==> src/rtl/keypad_scanner.sv <==
// 4x3 keypad front end: rotates the row drive, synchronizes the columns, debounces
// one key at a time and presents held row/column levels plus a one-cycle key event.
module keypad_scanner #(
  parameter int SCAN_DIV     = 16,
  parameter int DEBOUNCE_CNT = 1000
) (
  input  logic       clk,
  input  logic       reset,
  input  logic [2:0] col_in,
  output logic [3:0] row_out,
  output logic [3:0] key_row,
  output logic [2:0] key_col,
  output logic       key_down,
  output logic       key_valid,
  output logic [3:0] key_code
);

  localparam int DW = $clog2(SCAN_DIV);
  localparam int BW = $clog2(DEBOUNCE_CNT + 1);
  localparam logic [DW-1:0] DWELL_LAST = DW'(SCAN_DIV - 1);
  localparam logic [BW-1:0] DEB_LAST   = BW'(DEBOUNCE_CNT - 1);

  localparam logic [1:0] SCAN     = 2'd0;
  localparam logic [1:0] DEBOUNCE = 2'd1;
  localparam logic [1:0] HELD     = 2'd2;
  localparam logic [1:0] RELEASE  = 2'd3;

  logic [1:0]    state;
  logic [DW-1:0] dwell;
  logic [BW-1:0] deb;
  logic [2:0]    col_meta;
  logic [2:0]    col_s;
  logic [3:0]    cap_row;
  logic [2:0]    cap_col;

  function automatic logic [3:0] rotl(input logic [3:0] r);
    rotl = {r[2:0], r[3]};
  endfunction

  function automatic logic [3:0] encode(input logic [3:0] r, input logic [2:0] c);
    logic [3:0] ci;
    ci = c[0] ? 4'd0 : (c[1] ? 4'd1 : 4'd2);
    case (r)
      4'b0001: encode = 4'd1 + ci;
      4'b0010: encode = 4'd4 + ci;
      4'b0100: encode = 4'd7 + ci;
      default: encode = c[0] ? 4'hA : (c[1] ? 4'h0 : 4'hB);
    endcase
  endfunction

  always_ff @(posedge clk or posedge reset) begin
    if (reset) begin
      col_meta <= 3'b000;
      col_s    <= 3'b000;
    end else begin
      col_meta <= col_in;
      col_s    <= col_meta;
    end
  end

  always_ff @(posedge clk or posedge reset) begin
    if (reset) begin
      state     <= SCAN;
      row_out   <= 4'b0001;
      dwell     <= '0;
      deb       <= '0;
      cap_row   <= 4'b0000;
      cap_col   <= 3'b000;
      key_row   <= 4'b0000;
      key_col   <= 3'b000;
      key_down  <= 1'b0;
      key_valid <= 1'b0;
      key_code  <= 4'h0;
    end else begin
      key_valid <= 1'b0;
      case (state)
        SCAN: begin
          // Columns are only trusted on the last dwell cycle, once the row has settled.
          if (dwell == DWELL_LAST) begin
            dwell <= '0;
            if ($onehot(col_s)) begin
              cap_row <= row_out;
              cap_col <= col_s;
              deb     <= '0;
              state   <= DEBOUNCE;
            end else begin
              row_out <= rotl(row_out);
            end
          end else begin
            dwell <= dwell + 1'b1;
          end
        end
        DEBOUNCE: begin
          if (col_s == cap_col) begin
            if (deb == DEB_LAST) begin
              state     <= HELD;
              deb       <= '0;
              key_valid <= 1'b1;
              key_code  <= encode(cap_row, cap_col);
              key_row   <= cap_row;
              key_col   <= cap_col;
              key_down  <= 1'b1;
            end else begin
              deb <= deb + 1'b1;
            end
          end else begin
            state   <= SCAN;
            dwell   <= '0;
            row_out <= rotl(cap_row);
          end
        end
        HELD: begin
          if (col_s != cap_col) begin
            state <= RELEASE;
            deb   <= '0;
          end
        end
        RELEASE: begin
          // Any bounce back to nonzero restarts the quiet-time count; HELD is never re-entered.
          if (col_s == 3'b000) begin
            if (deb == DEB_LAST) begin
              key_row  <= 4'b0000;
              key_col  <= 3'b000;
              key_down <= 1'b0;
              state    <= SCAN;
              dwell    <= '0;
              row_out  <= rotl(cap_row);
            end else begin
              deb <= deb + 1'b1;
            end
          end else begin
            deb <= '0;
          end
        end
        default: state <= SCAN;
      endcase
    end
  end

endmodule

==> config.mk <==
export PLATFORM = asap7
export DESIGN_NAME = keypad_scanner
export DESIGN_NICKNAME = d
export VERILOG_FILES = /design/src/rtl/keypad_scanner.sv
export SDC_FILE = /design/constraint.sdc
export NUM_CORES = 1
export LEC_CHECK = 0
export BUFFER_PORTS_ARGS = -buffer_cell BUFx2_ASAP7_75t_R
export CORE_MARGIN = 1
export CORE_UTILIZATION = 45
export CORNER = BC
export DETAILED_ROUTE_END_ITERATION = 8
export PLACE_DENSITY = 0.64
export SYNTH_ARGS = -nofsm -noshare
export SYNTH_HDL_FRONTEND = slang
export SYNTH_SLANG_ARGS = --single-unit
==> constraint.sdc <==
# times in ps, capacitances in fF
create_clock -name clk -period 220 [get_ports clk]
set_clock_uncertainty 20 [all_clocks]
set_input_delay 44 -clock clk [delete_from_list [all_inputs] [get_ports clk]]
set_output_delay 44 -clock clk [all_outputs]
set_load 2 [all_outputs]
* Word-level counts from Yosys, hierarchy flattened *
Index checks and enable logic that the tools add are counted.

cells by class
  mux-type cells = 48
  reduce and logical (&&, ||, !) cells = 11
  add/sub/neg operators = 7
  equal/unequal tests = 22

operator list
  kind                                                                   number
  10-bit two-way mux                                                     7
  4-bit two-way mux                                                      13
  10-bit case mux with 4 select lines                                    1
  4-bit case mux with 3 select lines                                     3
  2-bit two-way mux                                                      9
  2-bit != test, second input constant                                   9
  3-bit two-way mux                                                      4
  6-bit AND reduction                                                    2
  10-bit by 1-bit adder with 10-bit output, second input constant        1
  10-bit equality test, second input constant                            1
  5-bit AND reduction                                                    2
  3-bit by 2-bit adder with 4-bit output, first input constant           2
  2-bit case mux with 4 select lines                                     1
  4-bit case mux with 2 select lines                                     1
  1-bit two-way mux                                                      7
  3-bit != test, second input constant                                   2
  3-bit case mux with 2 select lines                                     1
  3-bit AND reduction                                                    2
  4-bit by 1-bit adder with 4-bit output, second input constant          1
  2-bit by 1-bit equality test with 1-bit output, second input constant  2
  2-bit equality test, second input constant                             2
  4-bit by 1-bit equality test with 1-bit output, second input constant  1
  4-bit by 2-bit equality test with 1-bit output, second input constant  1
  4-bit by 3-bit equality test with 1-bit output, second input constant  1
  12 further kinds                                                       12

word-level totals
  bits in registers = 46

* Longest topological paths before layout *
  depth after elaboration = 6
  depth in mapped cells = 8
  depth with buffers taken out = 6

* Worst setup path before layout *
Ideal clock, no wire load.

  path type = register to register
  start point = register deb[0]
  end point = register key_col[0]
  stages on the path, launching flop included = 8
  setup time = 16.0 ps
  arrival = 202.5 ps
  slack = -18.5 ps
  buffers on the path = 2
  path through = DFFASRHQNx1 OR3x2 OR2x6 OR4x1 OR4x1 BUFx3 BUFx12f OAI22x1

on the way
  cells in the longest elaborated chain, start to end = 3

RTL lines
  what                             line     text
  from (decl)                      30       logic [BW-1:0] deb;
  from (signal assigned)           104      deb <= deb + 1'b1;
  from (signal assigned)           129      deb <= deb + 1'b1;
  10-bit equality test *           95, 121
  2-bit != test (no line)          n/a
  5-bit AND reduction (no line) *  n/a
  to (signal assigned)             101      key_col <= cap_col;
  to (decl)                        12       output logic [2:0] key_col,

Every way passes the cells marked *; elsewhere a longest branch is shown, timed or not.
A chain may end at the register's enable or synchronous reset.

* Worst setup path after layout *
  start point = register col_s[1]
  end point = register row_out[3]

on the way
  cells in the longest elaborated chain, start to end = 5

RTL lines
  what                                                          line  text
  from (decl)                                                   32    logic [2:0] col_s;
  from (signal assigned)                                        57    col_s <= col_meta;
  1-bit by 1-bit adder with 2-bit output (not written as such)  81    if ($onehot(col_s)) begin
  2-bit by 1-bit adder with 2-bit output (not written as such)  81
  2-bit by 1-bit equality test with 1-bit output                81
  2-bit != test (no line)                                       n/a
  6-bit AND reduction (no line) *                               n/a
  to (signal assigned)                                          87    row_out <= rotl(row_out);
  to (signal assigned)                                          109   row_out <= rotl(cap_row);
  to (signal assigned)                                          127   row_out <= rotl(cap_row);
  to (decl)                                                     10    output logic [3:0] row_out,

Marked as above.

==> impl_results.md <==
- Asr flop ratio synth: 1.00
- Worst-path clk slew: 32 ps
- Mapped Area: 37.3 um^2
- Syn Area/Cell: 0.143 um^2
- Crit path launch type: flip-flop
- Internal cell power: 0.693 mW
- Area growth syn-to-layout: 31.4%
- VDD IR max: 0.00493 V
- Type of element capturing the critical path: flip-flop
- Clock power frac: 0.158
- Cells on worst reg2reg path: 7
- Max-slew headroom: 0.775
- Initial cell density of the core: 0.461
- Final core occ: 0.606
- Final setup viols: 29
- Critical path startpoint: col_s[1]
- Crit-path max cell delay: 47 ps
- CTS Buffer Depth: 2
- Max Slew Vio Count: 0
- Synth warn: 1
- Worst R2R Start: col_s[1]
- Unique masters post-synth: 38
- Post-Synthesis Cells: 261
- Sw Ratio: 0.384
- Static Leak: 28.8 nW
- Die height: 11.1 um
- Num ports: 22
- MaxCap Viol Count: 0
- # H-tree levels: 2
- WL per Instance: 1.47 um
- Placed Instances: 422
- Clock Sinks: 46
- Flop-to-flop setup slack: -16 ps
- Least-Margin Pin Slew: 72.1 ps
- Vias in the first global route: 2470
- Total CTS buffers: 5
- CP Class: flip-flop to flip-flop
- Worst EP arrival: 248 ps
- Sw Pwr: 0.432 mW
- Worst EP required: 232 ps
- Ant diodes: 0
- Final wirelength: 663 um
- Sequential cell area fraction in the yosys report: 0.468
- Worst hold slack: 6.84 ps
- GPL Wtd Cong: 0.518
- PortBufs: 21
- Pre-antenna DRT Iters: 4
- Worst Path Buf+Inv: 1
- Setup total negative slack: -271 ps
- Cell Pwr Density: 23000 mW/mm^2
- DR DRC count: 0
- R2r endpoint: row_out[3]
- Via Count: 2655
- CP max FO: 8
- Initial drt markers: 67
- Comb pwr share: 0.514
- Detailed Place HPWL: 474 um
- Peak Freq: 4240 MHz
- Final #Nets: 390
- GRT Total Usage: 0.0673
- Core area: 80.8 um^2
- Min cycle time layout: 236 ps
- Die ar.: 123 um^2
- Die width: 11.1 um
- Status: finished, violations left
- CTS tree: built
- Crit path capture: row_out[3]
- CP top delay family: simple AND/OR/NAND/NOR gates
- Hold violation total from the final report: 0
- Critical path depth: 7
- Critical path cell sequence: BUFx3, XOR2x2, OR3x2, OR3x1, OA211x2, NAND2x1, OA21x2
- Total power: 1.12 mW
- Crit path max-delay cell type: DFFASRHQNx1
- Layout cell share with drive strength beyond 1: 0.394
- Largest net degree at the start of global routing: 47
- CTS Root Cell: BUFx2
- Finished Layout Cells: 452
- #FFs+latches synth: 46
- Setup WS post-layout: -15.6 ps
- Worst Hold Class: input pin to asynchronous set/reset pin
- Clk Latency, worst-skew pair: 42 ps
- Row Count: 33
- Failing checks: setup timing
- Filler cells: 453
- Unrepaired setup endpoints after global routing: yes
- First-pass GRT wire length: 1100 um
- Total grt overflow: 0
- Ys flop type: DFFASRHQNx1
- DRT antenna net count: 0
- Sequential share of power: 0.328
- Vias per cell: 5.87
- Fin crit share: 1.07
-- power by group through the flow --
stage	Sequential (mW)	Combinational (mW)	Clock, mW
floorplan	0.363	0.467	0
global route	0.372	0.601	0.189
global placement	0.376	0.545	0
detailed placement	0.376	0.548	0
CTS	0.368	0.563	0.181
finish	0.368	0.578	0.178
-- flip-flops by register name, indices dropped and copies added (netlist names), 2 cells and up --
signal,cells
cap_col,3
cap_row,4
col_meta,3
col_s,3
deb,10
dwell,4
key_code,4
key_col,3
key_row,4
row_out,4
state,2
-- routing by layer --
layer  global-route usage  up-vias  routed length, um
M7                      0        -                  0
M6                      0        0                  0
M5                 0.0160        0                 13
M4                 0.0187       13                 41
M3                  0.137      105                329
M2                  0.157     1466                279
M1                      -     1071                  -
-- cell type report --
type / instances / area [um^2] / area share
Sequential cell: 46 / 17.4 / 0.356
Inverter: 44 / 1.95 / 0.0399
Clock inverter: 1 / 0.102 / 0.00208
Tie cell: 46 / 2.01 / 0.0411
Tap cell: 66 / 1.92 / 0.0393
Multi-Input combinational cell: 155 / 17.0 / 0.346
Timing Repair Buffer: 87 / 7.92 / 0.162
Clock buffer: 7 / 0.671 / 0.0137
-- cells by family (layout without fill, tap and decap cells) --
group | after synthesis | after routing | share of synthesized area
flops | 46 | 46 | 0.468
other cells | 1 | 46 | 0.00117
xor+xnor | 6 | 6 | 0.0258
compound gates | 68 | 68 | 0.204
buf+inv | 59 | 139 | 0.0951
simple gates | 81 | 81 | 0.206
-- synthesized netlist by cell type, drive strengths merged (3+ instances only) --
master	n	area, um^2
DFFASRHQN	46	17.4
INV	44	1.94
NAND2	22	1.98
OA21	21	2.14
AO21	17	1.50
BUF	15	1.60
AND2	13	1.14
OAI22	12	1.75
NOR2	10	0.875
OR3	10	0.904
AND3	9	0.802
AOI21	7	0.816
AO32	6	0.700
OR4	6	0.627
XOR2	5	0.802
AND4	3	0.306
-- timing repair --
item                       4_1_cts  5_1_grt
hold buffers                     7        3
pin swaps                       23       14
setup endpoints to repair       30       31
setup buffers                   10        3
hold endpoints to repair         7        3
resized for setup               14        6
cloned                           1        0
-- cell usage in the layout, fill, tap and decap left out, types with 2 or more instances in the layout --
cell,count
DFFASRHQNx1,46
AND5x1,2
OR3x2,2
OR3x1,8
OA21x2,21
AND2x2,12
NAND2x2,6
AOI21x1,7
OR4x1,5
NAND2x1,16
OAI22x1,12
XOR2x2,5
BUFx6f,13
BUFx2,37
OR5x1,2
AND3x1,8
AO21x1,16
AND4x1,3
NAND3x2,2
TIEHIx1,46
AO32x1,6
NOR2x1,10
BUFx3,43
INVx1,43
-- worst min path at each step --
stage                 from          end  slack [ps]  depth (start not counted)
2_1_floorplan  col_meta[0]     col_s[0]          11                          1
3_3_place_gp   col_meta[2]     col_s[2]          11                          1
3_5_place_dp   col_meta[1]     col_s[1]          11                          1
4_1_cts          col_in[0]  col_meta[0]         0.9                          3
5_1_grt              reset   cap_row[3]          10                          4
6_report             reset   cap_row[3]           7                          4
-- tightest hold or removal path, stage by stage --
cell and delay [ps]:
BUFx2 10, BUFx2 12, INVx1 6, BUFx6f 23
-- stage by stage --
step | area, um^2 | worst slack, ps
floorplan | 39.4 | -14.7
global placement | 45.4 | -14.0
detailed placement | 45.4 | -15.9
CTS | 48.3 | -14.6
global route | 49.0 | -18.7
finish | 49.0 | -15.6
No activity file was read; power rests on OpenSTA's default activity.
